--- src/rtl/arm_mem_arbiter.sv ---
// ---------------------------------------------------------------------------
// arm_mem_arbiter
//
// Shares the core's single word-addressed memory port between the instruction
// fetch requester (if_*) and the load/store requester (ls_*). One transaction
// is in flight at a time. The memory request is held until mem_ack, and read
// data is returned to whichever requester owns the transaction. Load/store
// has fixed priority. A streak counter lets fetch in after FAIR_LIMIT
// consecutive LS grants that were made while fetch was waiting.
//
// Optional feature macro: ARM_ARB_TIMEOUT_EN
//   When defined, a BUSY transaction that sees no mem_ack within TIMEOUT
//   cycles is aborted. The owner gets rvalid with rdata 32'hDEADBEEF (0 for
//   stores) and arb_err pulses. When undefined, BUSY waits indefinitely and
//   arb_err is tied low.
//
// Ports
//   clk, rst            clock (rising edge), asynchronous active-low reset
//   halt                blocks new grants; an in-flight transaction completes
//   if_req/if_addr      fetch request (level) and word address
//   if_gnt              fetch accepted (1-cycle pulse)
//   if_rvalid/if_rdata  fetch data pulse / data (held until next if_rvalid)
//   ls_req/ls_we/ls_addr/ls_wdata  load/store request, 1 = store
//   ls_gnt              LS accepted (1-cycle pulse)
//   ls_rvalid/ls_rdata  LS completion pulse / load data (0 for stores)
//   mem_req/mem_we/mem_addr/mem_wdata  memory request, held until mem_ack
//   mem_ack/mem_rdata   memory completion; read data valid in the same cycle
//   arb_idle            arbiter is in IDLE
//   arb_err             timeout abort pulse
//
// All outputs come straight from flops.
// ---------------------------------------------------------------------------
module arm_mem_arbiter #(
  parameter int ADDR_W     = 30,
  parameter int DATA_W     = 32,
  parameter int FAIR_LIMIT = 3,
  parameter int TIMEOUT    = 255
) (
  input  logic              clk,
  input  logic              rst,
  input  logic              halt,
  input  logic              if_req,
  input  logic [ADDR_W-1:0] if_addr,
  output logic              if_gnt,
  output logic              if_rvalid,
  output logic [DATA_W-1:0] if_rdata,
  input  logic              ls_req,
  input  logic              ls_we,
  input  logic [ADDR_W-1:0] ls_addr,
  input  logic [DATA_W-1:0] ls_wdata,
  output logic              ls_gnt,
  output logic              ls_rvalid,
  output logic [DATA_W-1:0] ls_rdata,
  output logic              mem_req,
  output logic              mem_we,
  output logic [ADDR_W-1:0] mem_addr,
  output logic [DATA_W-1:0] mem_wdata,
  input  logic              mem_ack,
  input  logic [DATA_W-1:0] mem_rdata,
  output logic              arb_idle,
  output logic              arb_err
);

  localparam int STREAK_W = (FAIR_LIMIT > 0) ? $clog2(FAIR_LIMIT + 1) : 1;
  localparam logic [STREAK_W-1:0] STREAK_MAX = STREAK_W'(FAIR_LIMIT);

  typedef enum logic [1:0] {
    IDLE    = 2'd0,
    BUSY_IF = 2'd1,
    BUSY_LS = 2'd2
  } state_t;

  // Saturating increment for the fairness streak.
  function automatic logic [STREAK_W-1:0] streak_sat_inc(input logic [STREAK_W-1:0] s);
    return (s >= STREAK_MAX) ? s : s + STREAK_W'(1);
  endfunction

  state_t              state_q, state_d;
  logic [STREAK_W-1:0] streak_q, streak_d;

  logic                mem_req_d, mem_we_d;
  logic [ADDR_W-1:0]   mem_addr_d;
  logic [DATA_W-1:0]   mem_wdata_d;
  logic                if_gnt_d, ls_gnt_d;
  logic                if_rvalid_d, ls_rvalid_d;
  logic [DATA_W-1:0]   if_rdata_d, ls_rdata_d;
  logic                arb_idle_d;
  logic                ls_wins;

`ifdef ARM_ARB_TIMEOUT_EN
  localparam int WAIT_W = (TIMEOUT > 1) ? $clog2(TIMEOUT + 1) : 1;
  localparam logic [WAIT_W-1:0] WAIT_LAST  = WAIT_W'(TIMEOUT - 1);
  localparam logic [DATA_W-1:0] ABORT_DATA = DATA_W'(32'hDEADBEEF);

  logic [WAIT_W-1:0] wait_q, wait_d;
  logic              arb_err_d;
`endif

  // LS wins whenever it asks, unless fetch is also waiting and has already
  // been passed over FAIR_LIMIT times in a row.
  assign ls_wins    = ls_req && !(if_req && (streak_q == STREAK_MAX));
  assign arb_idle_d = (state_d == IDLE);

  always_comb begin
    state_d     = state_q;
    streak_d    = streak_q;
    mem_req_d   = mem_req;
    mem_we_d    = mem_we;
    mem_addr_d  = mem_addr;
    mem_wdata_d = mem_wdata;
    if_gnt_d    = 1'b0;
    ls_gnt_d    = 1'b0;
    if_rvalid_d = 1'b0;
    ls_rvalid_d = 1'b0;
    if_rdata_d  = if_rdata;
    ls_rdata_d  = ls_rdata;
`ifdef ARM_ARB_TIMEOUT_EN
    wait_d      = wait_q;
    arb_err_d   = 1'b0;
`endif

    unique case (state_q)
      IDLE: begin
        if (!halt) begin
          if (ls_wins) begin
            state_d     = BUSY_LS;
            mem_req_d   = 1'b1;
            mem_we_d    = ls_we;
            mem_addr_d  = ls_addr;
            mem_wdata_d = ls_wdata;
            ls_gnt_d    = 1'b1;
            // The streak only grows while fetch is actually being held off.
            streak_d    = if_req ? streak_sat_inc(streak_q) : '0;
`ifdef ARM_ARB_TIMEOUT_EN
            wait_d      = '0;
`endif
          end else if (if_req) begin
            state_d     = BUSY_IF;
            mem_req_d   = 1'b1;
            mem_we_d    = 1'b0;
            mem_addr_d  = if_addr;
            mem_wdata_d = '0;
            if_gnt_d    = 1'b1;
            streak_d    = '0;
`ifdef ARM_ARB_TIMEOUT_EN
            wait_d      = '0;
`endif
          end
        end
      end

      BUSY_IF: begin
        if (mem_ack) begin
          state_d     = IDLE;
          mem_req_d   = 1'b0;
          if_rvalid_d = 1'b1;
          if_rdata_d  = mem_rdata;
        end
`ifdef ARM_ARB_TIMEOUT_EN
        else if (wait_q == WAIT_LAST) begin
          state_d     = IDLE;
          mem_req_d   = 1'b0;
          if_rvalid_d = 1'b1;
          if_rdata_d  = ABORT_DATA;
          arb_err_d   = 1'b1;
        end else begin
          wait_d      = wait_q + WAIT_W'(1);
        end
`endif
      end

      BUSY_LS: begin
        if (mem_ack) begin
          state_d     = IDLE;
          mem_req_d   = 1'b0;
          ls_rvalid_d = 1'b1;
          ls_rdata_d  = mem_we ? '0 : mem_rdata;
        end
`ifdef ARM_ARB_TIMEOUT_EN
        else if (wait_q == WAIT_LAST) begin
          state_d     = IDLE;
          mem_req_d   = 1'b0;
          ls_rvalid_d = 1'b1;
          ls_rdata_d  = mem_we ? '0 : ABORT_DATA;
          arb_err_d   = 1'b1;
        end else begin
          wait_d      = wait_q + WAIT_W'(1);
        end
`endif
      end

      default: begin
        state_d   = IDLE;
        mem_req_d = 1'b0;
      end
    endcase
  end

  // State and registered outputs; reset aborts any transaction silently.
  always_ff @(posedge clk or negedge rst) begin
    if (!rst) begin
      state_q   <= IDLE;
      streak_q  <= '0;
      mem_req   <= 1'b0;
      mem_we    <= 1'b0;
      mem_addr  <= '0;
      mem_wdata <= '0;
      if_gnt    <= 1'b0;
      ls_gnt    <= 1'b0;
      if_rvalid <= 1'b0;
      ls_rvalid <= 1'b0;
      if_rdata  <= '0;
      ls_rdata  <= '0;
      arb_idle  <= 1'b1;
    end else begin
      state_q   <= state_d;
      streak_q  <= streak_d;
      mem_req   <= mem_req_d;
      mem_we    <= mem_we_d;
      mem_addr  <= mem_addr_d;
      mem_wdata <= mem_wdata_d;
      if_gnt    <= if_gnt_d;
      ls_gnt    <= ls_gnt_d;
      if_rvalid <= if_rvalid_d;
      ls_rvalid <= ls_rvalid_d;
      if_rdata  <= if_rdata_d;
      ls_rdata  <= ls_rdata_d;
      arb_idle  <= arb_idle_d;
    end
  end

`ifdef ARM_ARB_TIMEOUT_EN
  always_ff @(posedge clk or negedge rst) begin
    if (!rst) begin
      wait_q  <= '0;
      arb_err <= 1'b0;
    end else begin
      wait_q  <= wait_d;
      arb_err <= arb_err_d;
    end
  end
`else
  assign arb_err = 1'b0;
`endif

endmodule

--- config.mk ---
export PLATFORM = asap7
export DESIGN_NAME = arm_mem_arbiter
export DESIGN_NICKNAME = d
export VERILOG_FILES = /design/src/rtl/arm_mem_arbiter.sv
export SDC_FILE = /design/constraint.sdc
export NUM_CORES = 1
export LEC_CHECK = 0
export ABC_AREA = 1
export BUFFER_PORTS_ARGS = -buffer_cell BUFx4_ASAP7_75t_R
export CAP_MARGIN = 20
export CORE_MARGIN = 1.5
export CORE_UTILIZATION = 40
export CORNER = TC
export CTS_BUF_LIST = BUFx8_ASAP7_75t_R
export DETAILED_ROUTE_END_ITERATION = 10
export PLACE_DENSITY = 0.68
export SLEW_MARGIN = 20
export SYNTH_ARGS = -nofsm -noshare
export SYNTH_HDL_FRONTEND = slang
export SYNTH_SLANG_ARGS = --single-unit
--- constraint.sdc ---
# times in ps, capacitances in fF
create_clock -name clk -period 510 [get_ports clk]
set_clock_uncertainty 20 [all_clocks]
set_input_delay 25.5 -clock clk [delete_from_list [all_inputs] [get_ports clk]]
set_output_delay 25.5 -clock clk [all_outputs]
set_load 0.5 [all_outputs]
==> results of run 1 <==
[cells in the final DEF (no fill, tap or decap), types with 4 or more instances in the layout]
master / synthesis / final
AND2x2: 62 / 62
AO21x1: 128 / 128
AOI21x1: 4 / 4
BUFx2: 33 / 290
BUFx3: 7 / 8
BUFx4: 0 / 263
BUFx8: 0 / 17
DFFASRHQNx1: 137 / 137
INVx1: 206 / 206
NAND2x1: 6 / 6
NOR2x1: 72 / 72
OAI21x1: 98 / 98
TIEHIx1: 1 / 137
[power by group through the flow]
stage | clock network, mW | registers, mW | logic [mW]
floorplan | 0 | 0.530 | 0.301
CTS | 0.287 | 0.538 | 0.614
global route | 0.295 | 0.545 | 0.651
global placement | 0 | 0.544 | 0.558
finish | 0.283 | 0.537 | 0.616
detailed placement | 0 | 0.544 | 0.561
[final cells by class]
class	instances	area share (%)
Sequential cell	137	32.2
Timing Repair Buffer	563	30.5
Multi-Input combinational cell	376	22.3
Inverter	206	5.59
Tie cell	138	3.75
Tap cell	116	2.10
Clock buffer	17	1.85
Clock inverter	15	1.66
[what timing repair did]
action	4_1_cts	5_1_grt
hold buffers	256	34
gates resized for setup	0	0
hold endpoints to repair	211	69
setup buffers	0	0
[worst max-delay path: cells and delay by family (launching register included)]
kind / cells / cell delay (ps)
AOI/OAI and AO/OA: 2 / 60
buffers and inverters: 2 / 85
DFF: 1 / 76
and+or+nand+nor: 2 / 62
[kinds of logic after synthesis]
kind of cell           count (synthesis)
AO/OA/AOI/OAI                        230
buffers and inverters                250
flip-flops                           137
other                                  2
AND/OR/NAND/NOR                      146
[registers in the layout, summed over array words and instances, names as in the netlist]
signal,flops
arb_idle,1
ls_rdata,32
mem_addr,30
ls_rvalid,1
if_rvalid,1
ls_gnt,1
streak_q,2
if_rdata,32
mem_we,1
if_gnt,1
state_q,2
mem_wdata,32
mem_req,1
[how the worst max path moves through the flow]
stage	cells past startpoint	slack (ps)	endpoint
after global routing	6	152	mem_addr[13]
final	6	168	mem_addr[13]
after CTS	6	175	mem_addr[15]
after detailed placement	6	185	arb_idle
after global placement	6	186	arb_idle
after floorplan	6	237	mem_wdata[12]
[per-layer routing]
metal | GRT usage (%) | up-vias | routed length (um)
M1 | - | 3499 | -
M2 | 21.0 | 4663 | 1030
M3 | 16.0 | 607 | 1210
M4 | 5.27 | 122 | 377
M5 | 2.83 | 0 | 111
M6 | 0 | 0 | 0
M7 | 0 | - | 0
[through the flow]
stage                     hold WS, ps  cell area, um2  instances  setup WS, ps  utilization [%]
after floorplan                 -21.2             106        901           237                -
final                            1.64             161       1568           168             65.0
after global placement           35.2             134       1245           186             54.1
after CTS                       -3.39             158       1533           175             63.9
after global routing           0.0234             161       1568           152             65.0
after detailed placement         35.5             134       1245           185             54.1
==> impl_metrics.env, run 1 <==
export IMPL_outcome="complete, no violations"
export IMPL_ir_drop_uv=3960
export IMPL_portBuffers=263
export IMPL_p_leak_nw=117
export IMPL_whs_path_depth=5
export IMPL_die_area_um2=355
export IMPL_n_antenna_cell=0
export IMPL_ys_seq_area_share_pct=51.7
export IMPL_clock_latency_ps=62
export IMPL_synth_xor_area_share_pct=0
export IMPL_p_total_mw=1.44
export IMPL_syn_area_um2=101
export IMPL_synth_adder_area_share_pct=0
export IMPL_finalHoldViolations=0
export IMPL_power_density_mw_per_mm2=8920
export IMPL_syn_to_final_growth_pct=60.3
export IMPL_cts_made_buffers=17
export IMPL_swShare_pct=32.3
export IMPL_synth_flop_cell="DFFASRHQNx1"
export IMPL_crit_path_start_kind="flip-flop"
export IMPL_worstSetupPathType="flip-flop to flip-flop"
export IMPL_synth_comb_area_leader="compound AO/OA/AOI/OAI gates"
export IMPL_die_w_um=18.9
export IMPL_cts_htree_levels=4
export IMPL_power_share_clock_pct=19.7
export IMPL_grt_util_all_layers_pct=9.07
export IMPL_hp_start="ls_addr[3]"
export IMPL_synthSimpleGateAreaFrac_pct=12.8
export IMPL_grt_pass1_wl_um=4260
export IMPL_overflow=0
export IMPL_wl_um=2730
export IMPL_synth_area_per_cell_um2=0.131
export IMPL_worstPathArrival_ps=368
export IMPL_worstReg2RegStart="state_q[0]"
export IMPL_grt_pass1_vias=8242
export IMPL_drtIter0Drc=239
export IMPL_async_reset_ff_share_pct=100
export IMPL_fin_crit_sh_pct=67.1
export IMPL_via_count=8891
export IMPL_wl_per_cell_um=1.74
export IMPL_fin_crit_ps=342
export IMPL_regArea_um2=51.9
export IMPL_hpwlAfterDp_um=1790
export IMPL_ys_ff_latch=137
export IMPL_rr_worst_depth=6
export IMPL_fill_cells=1301
export IMPL_fp_row_count=58
export IMPL_slew_headroom_pct=26.7
export IMPL_rsz0062_at_grt="no"
export IMPL_finalWeightedCongestion=0.556
export IMPL_r2r_end="mem_addr[13]"
export IMPL_worstSetupStartpoint="state_q[0]"
export IMPL_intPower_mw=0.972
export IMPL_final_setup_tns_ps=0
export IMPL_die_h_um=18.9
export IMPL_crit_chain="NAND2x1 > NOR2x1 > BUFx3 > AO21x1 > OAI21x1 > BUFx2"
export IMPL_cts_max_path_buffers=2
export IMPL_netlist_instances=765
export IMPL_pwr_share_comb_pct=42.9
export IMPL_synth_most_common_cell="INVx1"
export IMPL_io_pins=265
export IMPL_cpMaxStageDelayCell="DFFASRHQNx1"
export IMPL_worst_pin_slew_ps=235
export IMPL_drive_above_1_share_pct=45.3
export IMPL_finalMaxSlewViolations=0
export IMPL_core_area_um2=248
export IMPL_min_to="mem_addr[3]"
export IMPL_cts_tree="built"
export IMPL_drc=0
export IMPL_drt_first_pass_iters=4
export IMPL_grt_max_degree=77
export IMPL_yosysUniqueCellTypes=17
export IMPL_multi_input_area_um2=36.0
export IMPL_initial_utilization_pct=40.6
export IMPL_clk_pin_slew_worst_paths_ps=18
export IMPL_clkSinkCount=137
export IMPL_crit_required_ps=536
export IMPL_rrSetupSlack_ps=168
export IMPL_ant_nets=0
export IMPL_synth_compound_area_share_pct=23.0
export IMPL_critPathCaptureType="flip-flop"
export IMPL_synth_area_leader_cell="DFFASRHQNx1"
export IMPL_cp_max_fo=65
export IMPL_synth_commonest_cells="INVx1, DFFASRHQNx1, AO21x1, OAI21x1, NOR2x1"
export IMPL_seqPwrFrac_pct=37.4
export IMPL_hold_path_class="input pin to flip-flop"
export IMPL_fin_nets=1570
export IMPL_fmax_mhz=2920
export IMPL_cpPeakStageDelay_ps=76
export IMPL_synth_top_cell_area_share_pct=51.7
export IMPL_switchingPower_mw=0.465
export IMPL_cts_root_buf="BUFx8"
export IMPL_synth_warnings=1
export IMPL_via_per_inst=5.67
export IMPL_synth_area_top_cells="DFFASRHQNx1, OAI21x1, AO21x1"
export IMPL_cap_violations=0
export IMPL_finalSetupViolCount=0
(Power assumes the default switching activity.)
==> run 2, diff against run 1 <==
==> constraint.sdc (replaced) <==
# times in ps, capacitances in fF
create_clock -name clk -period 340 [get_ports clk]
set_clock_uncertainty 20 [all_clocks]
set_input_delay 17 -clock clk [delete_from_list [all_inputs] [get_ports clk]]
set_output_delay 17 -clock clk [all_outputs]
set_load 0.5 [all_outputs]
==> impl_metrics.env, run 2 (synthesis results as in run 1) <==
export IMPL_crit_end="mem_addr[10]"
export IMPL_cap_violations=0
export IMPL_cp_max_fo=60
export IMPL_r2r_end="mem_addr[10]"
export IMPL_hold_path_class="input pin to flip-flop"
export IMPL_fin_crit_sh_pct=93.0
export IMPL_rsz0062_at_grt="no"
export IMPL_drive_above_1_share_pct=47.9
export IMPL_fin_nets=1641
export IMPL_grt_max_degree=66
export IMPL_io_pins=265
export IMPL_crit_required_ps=366
export IMPL_drt_first_pass_iters=4
export IMPL_hpwlAfterDp_um=1840
export IMPL_cts_resized=0
export IMPL_fin_crit_ps=316
export IMPL_fmax_mhz=3160
export IMPL_cts_htree_levels=4
export IMPL_portBuffers=263
export IMPL_worstSetupPathType="flip-flop to flip-flop"
export IMPL_postCtsSetupBuffers=0
export IMPL_crit_path_start_kind="flip-flop"
export IMPL_via_per_inst=5.71
export IMPL_die_h_um=18.9
export IMPL_p_leak_nw=124
export IMPL_final_cell_mix="BUFx2, BUFx4, INVx1, DFFASRHQNx1, TIEHIx1"
export IMPL_finalHoldViolations=0
export IMPL_cts_max_path_buffers=2
export IMPL_final_common_cell="BUFx2"
export IMPL_finalMaxSlewViolations=0
export IMPL_cts_root_buf="BUFx8"
export IMPL_setup_ws_ps=23.7
export IMPL_die_w_um=18.9
export IMPL_via_count=9362
export IMPL_wl_per_cell_um=1.73
export IMPL_worstReg2RegStart="streak_q[0]"
export IMPL_cts_tree="built"
export IMPL_clock_latency_ps=62
export IMPL_ir_drop_uv=6610
export IMPL_finalSetupViolCount=0
export IMPL_clkSinkCount=137
export IMPL_finalWeightedCongestion=0.540
export IMPL_reg_top3="if_rdata (32), ls_rdata (32), mem_wdata (32)"
export IMPL_clk_pin_slew_worst_paths_ps=16
export IMPL_rr_worst_depth=7
export IMPL_worst_hold_slack_ps=5.30
export IMPL_n_antenna_cell=0
export IMPL_syn_to_final_growth_pct=64.6
export IMPL_rrSetupSlack_ps=24
export IMPL_grt_util_all_layers_pct=9.13
export IMPL_worstSetupStartpoint="streak_q[0]"
export IMPL_ant_nets=0
export IMPL_wl_um=2830
export IMPL_fp_row_count=58
export IMPL_grt_pass1_vias=8410
export IMPL_initial_utilization_pct=40.6
export IMPL_final_setup_tns_ps=0
export IMPL_drtIter0Drc=170
export IMPL_cts_made_buffers=17
export IMPL_power_density_mw_per_mm2=13400
export IMPL_critPathCaptureType="flip-flop"
export IMPL_die_area_um2=355
export IMPL_outcome="complete, no violations"
export IMPL_slew_headroom_pct=34.8
export IMPL_overflow=0
export IMPL_dp_slack_ps=42.1
export IMPL_worstPathArrival_ps=342
export IMPL_drc=0
export IMPL_p_total_mw=2.21
export IMPL_worst_pin_slew_ps=209
export IMPL_core_area_um2=248
export IMPL_grt_pass1_wl_um=4300
export IMPL_hold_buffers=258
## run 2: cell types whose count changed in the layout (fill, tap and decap cells not counted), moves of 2 or more
cell and delta:
BUFx2 +67, BUFx6f +6, INVx3 +2, CKINVDCx5p33 -2, CKINVDCx6p67 -2, INVx2 +2
INVx8 -2
## run 2: worst max-delay path, cell delays in order (launching register included)
cell	delay [ps]
DFFASRHQNx1	73
NOR2x1	31
AOI21x1	29
BUFx6f	47
OAI21x1	21
BUFx2	26
OAI21x1	11
BUFx2	18
## run 2: area by class of cell
| type | count | area, um2 |
|---|---|---|
| fillers | 1271 | 82.4 |
| repair buffers | 634 | 54.5 |
| flip-flops and latches | 137 | 51.9 |
| multi-input cells | 376 | 36.0 |
| inverters | 206 | 9.01 |
| tie cells | 138 | 6.04 |
| well taps | 116 | 3.38 |
| clock buffers | 18 | 3.15 |
| clock inverters | 14 | 1.40 |
## run 2: routing by layer
metal | wire length (um) | track usage [%] | vias to the layer above
M5 | 109 | 3.00 | 2
M2 | 1010 | 20.3 | 4937
M3 | 1310 | 16.7 | 659
M7 | 0 | 0 | -
M1 | - | - | 3641
M6 | 0 | 0 | 0
M4 | 409 | 5.21 | 123
## run 2: per-stage QoR
step	utilization [%]	instance area, um2	instances
after floorplan	-	106	901
after global placement	54.4	135	1250
after detailed placement	54.4	135	1250
after CTS	63.8	158	1540
after global routing	66.8	165	1639
final	66.8	165	1639
## run 2: power by group
group	switching (mW)	internal [mW]	total, mW
combinational	0.370	0.638	1.01
sequential	0.122	0.679	0.800
clock	0.202	0.198	0.400
total	0.695	1.51	2.21
## run 2: worst min path at each step
| stage | end | cells after the start | slack (ps) | start |
|---|---|---|---|---|
| after floorplan | arb_idle | 0 | -30 | rst |
| after global placement | ls_rdata[18] | 1 | 26 | rst |
| after detailed placement | ls_rdata[18] | 1 | 26 | rst |
| after CTS | mem_addr[21] | 3 | -38 | if_addr[21] |
| after global routing | state_q[0] | 5 | 4 | mem_ack |
| final | state_q[0] | 5 | 5 | mem_ack |
==> run 3, diff against run 2 <==
--- a/config.mk
+++ b/config.mk
@@ -8,11 +8,12 @@
 export ABC_AREA = 1
 export BUFFER_PORTS_ARGS = -buffer_cell BUFx4_ASAP7_75t_R
 export CAP_MARGIN = 20
-export CORE_MARGIN = 1.5
+export CORE_MARGIN = 1.2
 export CORE_UTILIZATION = 40
 export CORNER = TC
-export CTS_BUF_LIST = BUFx8_ASAP7_75t_R
+export CTS_BUF_LIST = BUFx16f_ASAP7_75t_R
 export DETAILED_ROUTE_END_ITERATION = 10
+export GPL_TIMING_DRIVEN = 0
 export PLACE_DENSITY = 0.68
 export SLEW_MARGIN = 20
 export SYNTH_ARGS = -nofsm -noshare
==> impl_metrics.env, run 3 (synthesis results as in run 1) <==
export IMPL_cts_tree="built"
export IMPL_worst_hold_slack_ps=-2.15
export IMPL_worstReg2RegStart="state_q[0]"
export IMPL_drt_first_pass_iters=4
export IMPL_slew_headroom_pct=36.6
export IMPL_hold_path_class="input pin to flip-flop"
export IMPL_dp_slack_ps=41.3
export IMPL_initial_utilization_pct=40.7
export IMPL_fmax_mhz=3180
export IMPL_final_common_cell="BUFx2"
export IMPL_critPathCaptureType="flip-flop"
export IMPL_finalWeightedCongestion=0.529
export IMPL_rrSetupSlack_ps=26
export IMPL_crit_path_start_kind="flip-flop"
export IMPL_portBuffers=263
export IMPL_grt_pass1_wl_um=4390
export IMPL_die_area_um2=333
export IMPL_wl_per_cell_um=1.74
export IMPL_cts_max_path_buffers=2
export IMPL_grt_util_all_layers_pct=9.95
export IMPL_clock_latency_ps=58
export IMPL_reg_top3="if_rdata (32), ls_rdata (32), mem_wdata (32)"
export IMPL_via_count=9223
export IMPL_overflow=0
export IMPL_fin_crit_sh_pct=92.4
export IMPL_ir_drop_uv=6120
export IMPL_cts_root_buf="BUFx16f"
export IMPL_p_leak_nw=126
export IMPL_outcome="finished, violations left"
export IMPL_power_density_mw_per_mm2=14200
export IMPL_cts_htree_levels=4
export IMPL_worst_pin_slew_ps=203
export IMPL_hpwlAfterDp_um=1930
export IMPL_worstPathArrival_ps=333
export IMPL_worstSetupStartpoint="state_q[0]"
export IMPL_grt_max_degree=48
export IMPL_multi_input_area_um2=36.0
export IMPL_fin_crit_ps=314
export IMPL_cp_max_fo=10
export IMPL_clk_pin_slew_worst_paths_ps=13
export IMPL_setup_ws_ps=25.8
export IMPL_finalHoldViolations=4
export IMPL_finalMaxSlewViolations=0
export IMPL_fin_nets=1605
export IMPL_rsz0062_at_grt="no"
export IMPL_worstSetupPathType="flip-flop to flip-flop"
export IMPL_syn_to_final_growth_pct=64.9
export IMPL_clkSinkCount=137
export IMPL_violations="hold timing"
export IMPL_crit_required_ps=359
export IMPL_ant_nets=0
export IMPL_grt_pass1_vias=8869
export IMPL_n_antenna_cell=0
export IMPL_wl_um=2790
export IMPL_die_h_um=18.3
export IMPL_finalNonFillerCells=1602
export IMPL_drtIter0Drc=139
export IMPL_regArea_um2=51.9
export IMPL_cts_made_buffers=17
export IMPL_final_core_util_pct=67.1
export IMPL_fill_cells=1274
export IMPL_final_cell_mix="BUFx2, BUFx4, INVx1, DFFASRHQNx1, TIEHIx1"
export IMPL_place_inst=1282
export IMPL_die_w_um=18.3
export IMPL_cts_resized=0
export IMPL_core_area_um2=247
export IMPL_drc=0
export IMPL_finalSetupViolCount=0
export IMPL_final_setup_tns_ps=0
export IMPL_via_per_inst=5.76
export IMPL_io_pins=265
export IMPL_cap_violations=0
export IMPL_hp_start="ls_addr[22]"
export IMPL_fp_row_count=58
export IMPL_drive_above_1_share_pct=46.5
-- run 3: changes by cell type in the layout (fill, tap and decap cells not counted), sizes merged --
cell / change
INV: -1
CKINVDC: +1
BUF: -37
-- run 3: what timing repair did --
action | CTS | global route
hold buffers | 264 | 25
setup buffers | 0 | 0
setup endpoints to repair | 0 | 0
endpoints found under the hold margin | 178 | 25
-- run 3: path summary, 6_finish.rpt --
| path | end | cells after the start |
|---|---|---|
| max in group asynchronous | arb_idle | 6 |
| worst min register to register | mem_req | 1 |
| worst max-delay path | mem_addr[24] | 7 |
| worst min-delay path | mem_addr[22] | 5 |
| worst max register to register | mem_addr[24] | 7 |
| min in group asynchronous | ls_rdata[21] | 5 |
-- run 3: power by group --
group	total (mW)	switching (mW)	internal, mW
sequential	0.804	0.123	0.681
combinational	0.946	0.352	0.593
clock	0.600	0.239	0.361
-- run 3: metal layers --
layer | GRT usage (%) | wire (um) | vias to the layer above
M6 | 0 | 0 | 0
M4 | 5.01 | 364 | 119
M7 | 0 | 0 | -
M2 | 22.2 | 1030 | 4861
M3 | 19.0 | 1300 | 675
M1 | - | - | 3568
M5 | 2.83 | 98 | 0
-- run 3: layout make-up --
class                      instances  share of cell area, %
sequential                       137                   31.3
timing repair buffer             554                   29.4
multi-input combinational        376                   21.7
inverter                         206                   5.44
tie                              138                   3.64
clock buffer                      17                   3.29
buffer                            44                   2.10
tap                              116                   2.04
clock inverter                    14                  0.985
-- run 3: critical path: stages, from the launching register on --
cell and delay [ps]:
DFFASRHQNx1 74, NAND2x1 37, NOR2x1 30, BUFx3 35
BUFx2 36, AO21x1 31, OAI21x1 9, BUFx2 20
-- run 3: per-stage QoR --
stage               power (mW)  hold WS (ps)  instance area (um2)
floorplan                 1.25         -29.7                  106
global placement          1.66          26.7                  137
detailed placement        1.67          15.0                  138
CTS                       2.35         -6.08                  164
global route              2.43         0.286                  166
finish                    2.35         -2.15                  166
